<file path="src/rtl/mem_access_unit.sv">
// Load/store controller in front of the 16-bit data memory: halfword access, range/alignment checks.
// Define MAU_BYTE_ACCESS_EN to build byte loads (sign/zero extend) and byte stores via read-modify-write.
module mem_access_unit #(
  parameter int MEM_WORDS = 100
) (
  input  logic        clk,
  input  logic        reset,
  input  logic        req_valid_i,
  output logic        req_ready_o,
  input  logic        req_write_i,
  input  logic        req_byte_i,
  input  logic        req_signed_i,
  input  logic [15:0] req_addr_i,
  input  logic [15:0] req_wdata_i,
  output logic        rsp_valid_o,
  output logic [15:0] rsp_rdata_o,
  output logic        rsp_err_o,
  output logic        mem_read_o,
  output logic        mem_write_o,
  output logic [15:0] mem_raddr_o,
  output logic [15:0] mem_waddr_o,
  output logic [15:0] mem_wdata_o,
  input  logic [15:0] mem_rdata_i
);

  typedef enum logic [2:0] {
    IDLE,
    LOAD,
    STORE,
`ifdef MAU_BYTE_ACCESS_EN
    RMW_RD,
    RMW_WR,
`endif
    RESP
  } state_e;

  localparam logic [15:0] MemWordsL = 16'(MEM_WORDS);

  state_e      state_q, state_d;
  logic [14:0] raddr_q, raddr_d, waddr_q, waddr_d;
  logic [15:0] mwdata_q, mwdata_d, rdata_q, rdata_d;
  logic        err_q, err_d, reqErr;
`ifdef MAU_BYTE_ACCESS_EN
  logic        lane_q, lane_d, byte_q, byte_d, signed_q, signed_d;
  logic [7:0]  bdata_q, bdata_d, loadLane;

  assign loadLane = lane_q ? mem_rdata_i[15:8] : mem_rdata_i[7:0];
`else
  logic        unusedSigned;

  assign unusedSigned = req_signed_i;
`endif

  always_comb begin
    reqErr = ({1'b0, req_addr_i[15:1]} >= MemWordsL);
`ifdef MAU_BYTE_ACCESS_EN
    if (!req_byte_i && req_addr_i[0]) reqErr = 1'b1;
`else
    if (req_byte_i || req_addr_i[0]) reqErr = 1'b1;
`endif
  end

  always_ff @(posedge clk or negedge reset) begin
    if (!reset) begin
      state_q  <= IDLE;
      raddr_q  <= '0;
      waddr_q  <= '0;
      mwdata_q <= '0;
      rdata_q  <= '0;
      err_q    <= 1'b0;
`ifdef MAU_BYTE_ACCESS_EN
      lane_q   <= 1'b0;
      byte_q   <= 1'b0;
      signed_q <= 1'b0;
      bdata_q  <= '0;
`endif
    end else begin
      state_q  <= state_d;
      raddr_q  <= raddr_d;
      waddr_q  <= waddr_d;
      mwdata_q <= mwdata_d;
      rdata_q  <= rdata_d;
      err_q    <= err_d;
`ifdef MAU_BYTE_ACCESS_EN
      lane_q   <= lane_d;
      byte_q   <= byte_d;
      signed_q <= signed_d;
      bdata_q  <= bdata_d;
`endif
    end
  end

  // Memory addresses and write data only move when a real access is scheduled, so they hold otherwise.
  always_comb begin
    state_d  = state_q;
    raddr_d  = raddr_q;
    waddr_d  = waddr_q;
    mwdata_d = mwdata_q;
    rdata_d  = rdata_q;
    err_d    = err_q;
`ifdef MAU_BYTE_ACCESS_EN
    lane_d   = lane_q;
    byte_d   = byte_q;
    signed_d = signed_q;
    bdata_d  = bdata_q;
`endif
    case (state_q)
      IDLE: begin
        if (req_valid_i) begin
          rdata_d  = '0;
          err_d    = reqErr;
`ifdef MAU_BYTE_ACCESS_EN
          lane_d   = req_addr_i[0];
          byte_d   = req_byte_i;
          signed_d = req_signed_i;
`endif
          if (reqErr) begin
            state_d = RESP;
          end else if (!req_write_i) begin
            state_d = LOAD;
            raddr_d = req_addr_i[15:1];
          end else begin
            waddr_d = req_addr_i[15:1];
`ifdef MAU_BYTE_ACCESS_EN
            if (req_byte_i) begin
              state_d = RMW_RD;
              raddr_d = req_addr_i[15:1];
              bdata_d = req_wdata_i[7:0];
            end else begin
              state_d  = STORE;
              mwdata_d = req_wdata_i;
            end
`else
            state_d  = STORE;
            mwdata_d = req_wdata_i;
`endif
          end
        end
      end
      LOAD: begin
`ifdef MAU_BYTE_ACCESS_EN
        rdata_d = byte_q ? {{8{signed_q & loadLane[7]}}, loadLane} : mem_rdata_i;
`else
        rdata_d = mem_rdata_i;
`endif
        state_d = RESP;
      end
      STORE: state_d = RESP;
`ifdef MAU_BYTE_ACCESS_EN
      RMW_RD: begin
        mwdata_d = lane_q ? {bdata_q, mem_rdata_i[7:0]} : {mem_rdata_i[15:8], bdata_q};
        state_d  = RMW_WR;
      end
      RMW_WR: state_d = RESP;
`endif
      RESP: state_d = IDLE;
      default: state_d = IDLE;
    endcase
  end

  always_comb begin
    mem_read_o  = (state_q == LOAD);
    mem_write_o = (state_q == STORE);
`ifdef MAU_BYTE_ACCESS_EN
    if (state_q == RMW_RD) mem_read_o = 1'b1;
    if (state_q == RMW_WR) mem_write_o = 1'b1;
`endif
  end

  assign req_ready_o = (state_q == IDLE);
  assign rsp_valid_o = (state_q == RESP);
  assign rsp_rdata_o = rdata_q;
  assign rsp_err_o   = err_q;
  assign mem_raddr_o = {raddr_q, 1'b0};
  assign mem_waddr_o = {waddr_q, 1'b0};
  assign mem_wdata_o = mwdata_q;

endmodule

</file>
<file path="config.mk">
export PLATFORM = asap7
export DESIGN_NAME = mem_access_unit
export DESIGN_NICKNAME = d
export VERILOG_FILES = /design/src/rtl/mem_access_unit.sv
export SDC_FILE = /design/constraint.sdc
export NUM_CORES = 1
export LEC_CHECK = 0
export BUFFER_PORTS_ARGS = -buffer_cell BUFx2_ASAP7_75t_R
export CELL_PAD_IN_SITES_DETAIL_PLACEMENT = 2
export CELL_PAD_IN_SITES_GLOBAL_PLACEMENT = 2
export CORE_MARGIN = 1.2
export CORE_UTILIZATION = 34
export CORNER = WC
export DETAILED_ROUTE_END_ITERATION = 8
export HOLD_SLACK_MARGIN = 8.0
export PLACE_DENSITY_LB_ADDON = 0.1
export RECOVER_POWER = 25
export SYNTH_ARGS = -nofsm -noshare
export SYNTH_HDL_FRONTEND = slang
export SYNTH_SLANG_ARGS = --single-unit
</file>
<file path="constraint.sdc">
# times in ps, capacitances in fF
create_clock -name clk -period 790 [get_ports clk]
set_clock_uncertainty 5 [all_clocks]
set_input_delay 39.5 -clock clk [delete_from_list [all_inputs] [get_ports clk]]
set_output_delay 39.5 -clock clk [all_outputs]
set_load 0.5 [all_outputs]
</file>
==> summary.txt, run 1 <==
Timing
  – Slew Limit Fails: 0
  – Tcrit/Tclk final: 59.4%
  – RSZ-0062 raised after global routing: false
  – Final Hold Fails: 0
  – Minimum clock period: 469 ps
  – Slew @ Worst Pin: 234 ps
  – Final setup vio count: 0
  – F_max: 2130 MHz
  – Setup_tns: 0 ps
  – Normalized max-slew margin: 27.0%
  – Hold_ws: 25.2 ps
  – Final worst slack: 321 ps

Detailed routing
  – Vias: 3485
  – Via density: 5.66
  – M4 wire length: 116 um
  – First drt pass iteration count: 4
  – Routed len/inst: 1.99 um
  – M3 wire length: 608 um
  – Post-Route WL: 1230 um
  – Remaining DRCs: 0
  – DR iter-0 viols: 54
  – M2 wire length: 423 um
  – Antenna viol nets, final: 0

Min path
  – Hold path depth: 4
  – Hold Path Class: in -> reg

GRT
  – First-pass GRT wire length: 1900 um
  – Gr usage total: 8.33%
  – Total global routing overflow: 0
  – Via count of the first global-routing pass: 3605
  – Largest net degree at the start of global routing: 36

Worst setup path
  – Critical path capture point type: output pin
  – Critical path fanouts, max: 19
  – CP Data Arrival Time: 424 ps
  – CP Cell Sequence: INVx1 -> AND2x2 -> BUFx2
  – Register-to-Register Path Depth: 3
  – Worst path max stage delay: 136 ps
  – Crit path kind: reg -> out
  – Crit path launch type: register
  – Req. time, crit path: 746 ps
  – Critical-path top delay cell: DFFASRHQNx1

Synth
  – Synthesized area: 42.5 um2
  – Register area share after synthesis: 58.0%
  – Yosys cell types: 26
  – Most frequent cell after synthesis: INVx1
  – Synth Area per Inst: 0.150 um2
  – Synth cell count leaders: INVx1 (66), DFFASRHQNx1 (65), AO21x1 (30), OA21x2 (30), BUFx2 (22)
  – Yosys reg bits: 65
  – Cells after Synth: 283
  – Commonest register cell after synthesis: DFFASRHQNx1
  – Top post-synthesis cells by area: DFFASRHQNx1 (58%), OA21x2 (7.2%), INVx1 (6.8%)
  – FFs w/ async S/R, synth: 100%
  – Yosys Warn Count: 1
  – Synth area leader: DFFASRHQNx1
  – Yosys top cell area share: 58.0%

Floorplanning
  – # IOs: 123
  – Initial Util: 35.3%
  – Die width: 13.6 um
  – Core area: 120 um2
  – Row cnt: 40
  – Total die area: 184 um2
  – Die Y: 13.6 um

Finish
  – Ant diodes: 0
  – NumNets Final: 585
  – Syn-to-layout area delta: 44.9%
  – Fin cells: 616
  – Fillers: 883
  – Share of layout cells above drive strength 1: 51.5%

Clocking
  – Clock Tree Buf Depth: 2
  – CTS Buf Count: 9
  – Postcts setup bufs: 0
  – Sink Count: 65
  – H-tree depth: 3
  – CTS tree: built
  – Worst-Skew Late Latency: 88 ps
  – Clock-pin slew on the worst setup and hold paths: 31 ps
  – Root Buffer: BUFx4

Job
  – Max cap viols: 0

Place
  – GP Congestion: 0.532
  – Placed Instances: 517
  – Pre-CTS setup slack: 332 ps
  – PortBufs: 119
  – Post-DP HPWL: 765 um

Power
  – Power density over the cells: 3030 mW/mm2
  – Power Total: 0.186 mW
  – Lkg Pwr: 669 nW
  – Maximum VDD drop: 0.00166 V

Outcome
  – Outcome: finished clean
state kept, by name, indices dropped and copies added, names as in the netlist:
register	flops
mem_wdata_o	16
rsp_rdata_o	16
raddr_q	15
waddr_q	15
state_q	2
rsp_err_o	1
through the flow:
| stage | utilization (%) | cell area (um2) |
|---|---|---|
| 2_1_floorplan | - | 45.3 |
| 3_3_place_gp | 44.7 | 53.7 |
| 3_5_place_dp | 44.7 | 53.7 |
| 4_1_cts | 51.2 | 61.5 |
| 5_1_grt | 51.2 | 61.5 |
| 6_report | 51.2 | 61.5 |
logic make-up (layout without fill, tap and decap cells):
kind of cell | count (synthesis) | after routing | share of synthesized area (%)
flops | 65 | 65 | 58.0
other cells | 2 | 67 | 0.206
buf+inv | 99 | 287 | 13.5
simple gates | 36 | 36 | 8.83
compound gates | 81 | 81 | 19.4
path summary, 6_finish.rpt:
| kind | from | slack [ps] | endpoint |
|---|---|---|---|
| worst max register to register | state_q[0] | 327 | rsp_rdata_o[8] |
| worst max-delay path | state_q[0] | 321 | mem_read_o |
| worst min-delay path | req_write_i | 25 | state_q[0] |
| min in group asynchronous | reset | 34 | mem_wdata_o[9] |
| max in group asynchronous | reset | 681 | waddr_q[2] |
| worst min register to register | rsp_err_o | 78 | rsp_err_o |
layer usage:
| layer | vias up | global-route usage, % | part of all wire [%] |
|---|---|---|---|
| M2 | 1896 | 15.9 | 34 |
| M1 | 1307 | - | - |
| M7 | - | 0 | 0 |
| M3 | 203 | 17.6 | 50 |
| M5 | 0 | 3.80 | 6.4 |
| M4 | 79 | 3.56 | 9.4 |
| M6 | 0 | 0 | 0 |
timing repair:
action                    4_1_cts  5_1_grt
hold endpoints to repair       78        1
hold buffers                   82        1
resized for setup               0        0
critical path, delay by kind of cell, from the launching register on:
family                 cells  cell delay (ps)
AND/OR/NAND/NOR            1               60
flip-flops                 1              136
buffers and inverters      2              138
cell type report:
type | instances | area (um2) | area share [%]
clock inverters | 1 | 0.0729 | 0.118
well taps | 80 | 2.33 | 3.79
tie cells | 67 | 2.93 | 4.76
inverters | 66 | 2.89 | 4.69
repair buffers | 205 | 14.9 | 24.3
multi-input cells | 117 | 12.0 | 19.5
clock buffers | 15 | 1.72 | 2.80
flip-flops and latches | 65 | 24.6 | 40.0
power breakdown:
part	switching (mW)	total [mW]	leakage [nW]	internal, mW
Clock	0.0265	0.0574	30.5	0.0308
Combinational	0.0304	0.0593	513	0.0283
Sequential	0.00489	0.0695	126	0.0645
Total	0.0618	0.186	669	0.124
layout by cell type, fill, tap and decap left out, types with 9 or more instances in the layout:
| master | Yosys | routed |
|---|---|---|
| DFFASRHQNx1 | 65 | 65 |
| AO32x1 | 16 | 16 |
| AND2x2 | 20 | 20 |
| OA21x2 | 30 | 30 |
| BUFx4 | 3 | 9 |
| AO21x1 | 30 | 30 |
| TIEHIx1 | 1 | 65 |
| INVx1 | 66 | 66 |
| BUFx2 | 22 | 208 |
(Power assumes the default switching activity.)
==> run 2: changes to the inputs <==
CORE_UTILIZATION = 32   (was 34)
clock period = 440 ps   (was 790 ps; I/O delays follow)
==> run 2 against run 1 <==
Compared with the run above:
- the run now ends with max-slew violations unresolved
- sequential power grew 77%
- critical endpoint is now mem_write_o
- final cell count increased by 4.2%
- die area is 5.1% higher
- core utilization decreased by 2.2 points
- clock-buffer cell count is 1 higher
- via count grew 2.7%
- non-clock buffer count increased by 22
- largest power group unchanged
==> summary.txt, run 2 (synthesis gave the netlist of run 1 again) <==
Outcome
  – Outcome: complete, but fails checks
  – Failing checks: max-slew violations

Clocking
  – Worst-Skew Late Latency: 88 ps
  – CTS Buf Count: 9
  – H-tree depth: 3
  – Root Buffer: BUFx4
  – Clock-pin slew on the worst setup and hold paths: 31 ps
  – Sink Count: 65
  – CTS tree: built
  – Clock Tree Buf Depth: 2
  – Postcts setup bufs: 0

Worst setup path
  – Crit-path most repeated cell: BUFx2
  – Critical-path top delay cell: DFFASRHQNx1
  – Crit path kind: reg -> out
  – Worst path max stage delay: 107 ps
  – Critical path fanouts, max: 22
  – Req. time, crit path: 413 ps
  – Critical path capture point type: output pin
  – Crit path launch type: register
  – CP Cell Sequence: BUFx2 -> INVx1 -> AND2x2 -> BUFx2
  – CP Data Arrival Time: 388 ps

Job
  – Max cap viols: 0

Floorplanning
  – Die width: 13.9 um
  – # IOs: 123
  – Row cnt: 42
  – Total die area: 194 um2
  – Initial Util: 32.7%
  – Die Y: 13.9 um
  – Core area: 130 um2

Place
  – Post-DP HPWL: 767 um
  – PortBufs: 119
  – GP Congestion: 0.516

Finish
  – Ant diodes: 0
  – Share of layout cells above drive strength 1: 53.4%
  – Most common cell after layout, fill and taps aside: BUFx2
  – Syn-to-layout area delta: 49.8%
  – NumNets Final: 607
  – Fillers: 917
  – Highest-count cells in the layout ignoring fill and taps: BUFx2 (225), INVx1 (66), DFFASRHQNx1 (65), TIEHIx1 (65)
  – FF+latch area: 24.6 um2
  – Utilization after layout: 49.0%
  – Multi-input logic area: 12.0 um2

Timing
  – RSZ-0062 raised after global routing: false
  – Normalized max-slew margin: -8.29%
  – Slew @ Worst Pin: 347 ps
  – Setup_tns: 0 ps
  – Minimum clock period: 415 ps
  – Tcrit/Tclk final: 94.2%
  – Final setup vio count: 0
  – F_max: 2410 MHz
  – Final Hold Fails: 0
  – Slew Limit Fails: 49

Power
  – Power Total: 0.349 mW
  – Power density over the cells: 5490 mW/mm2
  – Lkg Pwr: 710 nW
  – Maximum VDD drop: 0.00152 V

Min path
  – Hold Path Class: in -> reg

Detailed routing
  – Vias: 3579
  – Via density: 5.57
  – Routed len/inst: 1.86 um
  – Post-Route WL: 1200 um
  – Remaining DRCs: 0
  – First drt pass iteration count: 2
  – DR iter-0 viols: 67
  – Antenna viol nets, final: 0

GRT
  – Total global routing overflow: 0
  – Largest net degree at the start of global routing: 49
  – Gr usage total: 7.57%
  – First-pass GRT wire length: 1860 um
  – Via count of the first global-routing pass: 3728
==> run 2: changes by cell type in the layout (fill, tap and decap cells not counted) <==
cell,before,now
BUFx2,208,225
BUFx3,0,3
BUFx8,1,4
INVx3,1,0
==> run 2: final timing paths <==
| path | startpoint | endpoint | slack (ps) | depth (start not counted) |
|---|---|---|---|---|
| max | state_q[1] | mem_write_o | 25 | 4 |
| min reg2reg | rsp_err_o | rsp_err_o | 79 | 1 |
| min | req_wdata_i[11] | mem_wdata_o[11] | 13 | 4 |
| max in group asynchronous | reset | mem_wdata_o[15] | 258 | 5 |
| min in group asynchronous | reset | rsp_rdata_o[4] | 52 | 6 |
| max reg2reg | state_q[0] | mem_wdata_o[0] | 29 | 6 |
==> run 2: where the power goes <==
group | internal (mW) | leakage (nW) | switching (mW)
registers | 0.116 | 126 | 0.00721
logic | 0.0537 | 547 | 0.0566
clock network | 0.0690 | 37.5 | 0.0462
==> run 2: what timing repair did <==
action                                 4_1_cts  5_1_grt
endpoints found under the hold margin       97        8
hold buffers                                90        8
setup endpoints to repair                    0        4
==> run 2: layer usage <==
metal / share of wire [%] / track usage (%) / wire length (um)
M7: 0 / 0 / 0
M4: 8.5 / 3.02 / 101
M5: 5.8 / 3.70 / 69
M6: 0 / 0 / 0
M3: 48 / 15.6 / 576
M2: 38 / 14.8 / 449
==> run 2: final cells by class <==
type,instances,share of cell area [%]
flip-flops and latches,65,38.7
repair buffers,227,26.1
multi-input cells,117,18.9
tie cells,67,4.61
inverters,66,4.54
well taps,84,3.85
clock buffers,16,3.30
==> run 2: stage by stage <==
step | area [um2] | hold WS [ps] | worst slack, ps | instances
2_1_floorplan | 45.3 | -11.2 | 78.6 | 348
3_3_place_gp | 54.4 | 57.2 | 34.0 | 528
3_5_place_dp | 54.4 | 57.6 | 28.9 | 528
4_1_cts | 63.2 | 8.19 | 6.01 | 634
5_1_grt | 63.6 | 7.91 | 4.97 | 642
6_report | 63.6 | 13.5 | 25.4 | 642
==> run 2: critical path, delay by kind of cell (launching register included) <==
family / cells / cell delay [ps]
and+or+nand+nor: 1 / 39
DFF: 1 / 107
buffers and inverters: 3 / 152
==> run 3: changes to the inputs <==
ABC_AREA = 1   (was default)
CORE_UTILIZATION = 33   (was 32)
==> run 3 against run 2 <==
Compared with the run above:
- critical endpoint is now req_ready_o
- clock-buffer cell count shrank 3
- routed wire length grew 7.9%
- critical path type unchanged
- core utilization grew 0.17 points
- first-iteration DRC count grew 3.0%
- fmax grew 4.2%
- non-clock buffer count grew 6
- final cell count grew 5.0%
- the flow now finishes without violations
- largest cell class unchanged
- die area grew 3.8%
- area after synthesis grew 7.9%
==> summary.txt, run 3 <==
Synth
  – Synth Area per Inst: 0.148 um2
  – Complex-gate fraction of the synthesized area: 20.5%
  – Register area share after synthesis: 53.8%
  – Yosys top cell area share: 53.8%
  – Synth area leader: DFFASRHQNx1
  – Synth cell count leaders: INVx1 (88), DFFASRHQNx1 (65), OAI21x1 (60)
  – Simple-gate portion of the synthesized area: 10.4%
  – Adder-Cell Fraction of Synth Area: 0%
  – Synthesized area: 45.8 um2
  – Top post-synthesis cells by area: DFFASRHQNx1 (54%), OAI21x1 (15%), INVx1 (8.4%)
  – Yosys reg bits: 65
  – Main combinational cell family by area after synthesis: compound AO/OA/AOI/OAI gates
  – Cells after Synth: 310
  – Yosys cell types: 23
  – Yosys Warn Count: 1
  – Commonest register cell after synthesis: DFFASRHQNx1
  – FFs w/ async S/R, synth: 100%
  – XOR/XNOR Fraction of Synth Area: 0%
  – Most frequent cell after synthesis: INVx1

Finish
  – Share of layout cells above drive strength 1: 46.6%
  – Fillers: 994
  – Highest-count cells in the layout ignoring fill and taps: BUFx2 (231), INVx1 (87), DFFASRHQNx1 (65), TIEHIx1 (65), OAI21x1 (60)
  – Multi-input logic area: 14.2 um2
  – Syn-to-layout area delta: 46.0%
  – Ant diodes: 0
  – FF+latch area: 24.6 um2
  – NumNets Final: 640
  – Post-route cell area: 66.9 um2
  – Most common cell after layout, fill and taps aside: BUFx2

GRT
  – First-pass GRT wire length: 2020 um
  – Via count of the first global-routing pass: 3925
  – Total global routing overflow: 0
  – Largest net degree at the start of global routing: 37
  – Gr usage total: 8.17%

Detailed routing
  – DR top layer: M5
  – M4 wire length: 107 um
  – Via density: 5.50
  – First drt pass iteration count: 3
  – M2 wire length: 458 um
  – M3 wire length: 652 um
  – Routed len/inst: 1.91 um
  – Vias: 3709
  – Post-Route WL: 1290 um
  – DR iter-0 viols: 69
  – Antenna viol nets, final: 0
  – Remaining DRCs: 0

Place
  – Post-DP HPWL: 821 um
  – Placed Area: 57.7 um2
  – GP Congestion: 0.530
  – PortBufs: 119
  – Pre-CTS setup slack: 73.1 ps

Worst setup path
  – CP Cell Sequence: BUFx2 -> AND2x2 -> BUFx2
  – RR Startpoint: state_q[1]
  – Crit-path most repeated cell: BUFx2
  – R2R Path End: raddr_q[2]
  – Crit path kind: reg -> out
  – Critical path fanouts, max: 19
  – Req. time, crit path: 413 ps
  – Reg-to-reg setup timing slack: 74 ps
  – Critical path capture point type: output pin
  – CP Data Arrival Time: 371 ps
  – Critical-path top delay cell: DFFASRHQNx1
  – Crit path launch type: register
  – Register-to-Register Path Depth: 6
  – Worst path max stage delay: 114 ps

Min path
  – Hold path depth: 4
  – Hold Path Class: in -> reg
  – Hold Path Origin: req_write_i
  – Worst Hold Path EP: raddr_q[6]

Clocking
  – Sink Count: 65
  – Worst-Skew Late Latency: 89 ps
  – CTS tree: built
  – Clock-pin slew on the worst setup and hold paths: 31 ps
  – CTS Buf Count: 9
  – Postcts setup bufs: 0
  – Root Buffer: BUFx4
  – H-tree depth: 3
  – Clock Tree Buf Depth: 2

Power
  – NetSw: 0.111 mW
  – Net Sw Frac: 34.0%
  – Part of the power in combinational logic: 35.0%
  – Clk pwr share: 27.4%
  – Power density over the cells: 4870 mW/mm2
  – Flop pwr share: 37.6%
  – Internal: 0.214 mW
  – Lkg Pwr: 748 nW
  – Maximum VDD drop: 0.00227 V

Timing
  – Slew Limit Fails: 0
  – Minimum clock period: 398 ps
  – F_max: 2510 MHz
  – Setup_tns: 0 ps
  – Final worst slack: 42.2 ps
  – Final Hold Fails: 0
  – Slew @ Worst Pin: 261 ps
  – Normalized max-slew margin: 18.5%
  – Hold_ws: 11.0 ps
  – Tcrit/Tclk final: 90.4%
  – RSZ-0062 raised after global routing: false
  – Final setup vio count: 0

Floorplanning
  – Die width: 14.2 um
  – Total die area: 201 um2
  – Row cnt: 43
  – Core area: 136 um2
  – Initial Util: 33.7%
  – # IOs: 123
  – Die Y: 14.2 um

Job
  – Max cap viols: 0

Outcome
  – Outcome: finished clean
==> run 3: cell types whose count changed in the layout (fill, tap and decap cells not counted), sizes merged, moves of 2 or more <==
cell,change
OA21,-29
OAI21,+58
AOI211,-2
OR3,-2
INV,+24
OR4,-2
NAND3,+2
AO21,-28
AND3,+3
NOR2,+7
BUF,+3
AND4,-3
==> run 3: critical path: cells and delay by family (launching register included) <==
family,cells,cell delay (ps)
simple gates,1,57
flops,1,114
buf+inv,2,109
==> run 3: kinds of logic (layout without fill, tap and decap cells) <==
kind of cell / count (synthesis) / after routing
AO/OA/AOI/OAI: 81 / 81
flip-flops: 65 / 65
AND/OR/NAND/NOR: 39 / 39
other: 2 / 67
buffers and inverters: 123 / 336
==> run 3: how the worst max path moves through the flow <==
stage | start | endpoint
after CTS | state_q[0] | mem_write_o
after global placement | req_addr_i[4] | waddr_q[1]
final | state_q[1] | req_ready_o
after global routing | state_q[1] | req_ready_o
after floorplan | state_q[0] | waddr_q[0]
after detailed placement | req_addr_i[3] | waddr_q[1]
==> run 3: metrics by stage <==
stage	power, mW	util, %	std cells
floorplan	0.208	-	375
global placement	0.223	42.4	554
detailed placement	0.224	42.4	554
CTS	0.327	49.2	673
global route	0.341	49.2	674
finish	0.326	49.2	674
==> run 3: what timing repair did <==
action                                 in CTS  in global routing
hold buffers                              106                  1
setup endpoints to repair                   0                  1
endpoints found under the hold margin      84                  1
==> run 3: routing by layer <==
layer	vias to the layer above	global-route usage (%)
M7	-	0
M6	0	0
M5	0	3.48
M4	76	3.31
M3	207	17.5
M2	2020	15.6
M1	1406	-
==> run 3: area by class of cell <==
type | count | share of cell area (%)
clock buffer | 13 | 2.16
sequential | 65 | 36.8
inverter | 90 | 5.95
timing repair buffer | 233 | 25.7
tap | 86 | 3.75
multi-input combinational | 120 | 21.2
tie | 67 | 4.38
==> run 3: power by group through the flow <==
stage	sequential (mW)	combinational (mW)	clock [mW]
2_1_floorplan	0.124	0.0841	0
3_3_place_gp	0.125	0.0982	0
3_5_place_dp	0.125	0.0993	0
4_1_cts	0.123	0.112	0.0921
5_1_grt	0.123	0.121	0.0965
6_report	0.123	0.114	0.0894
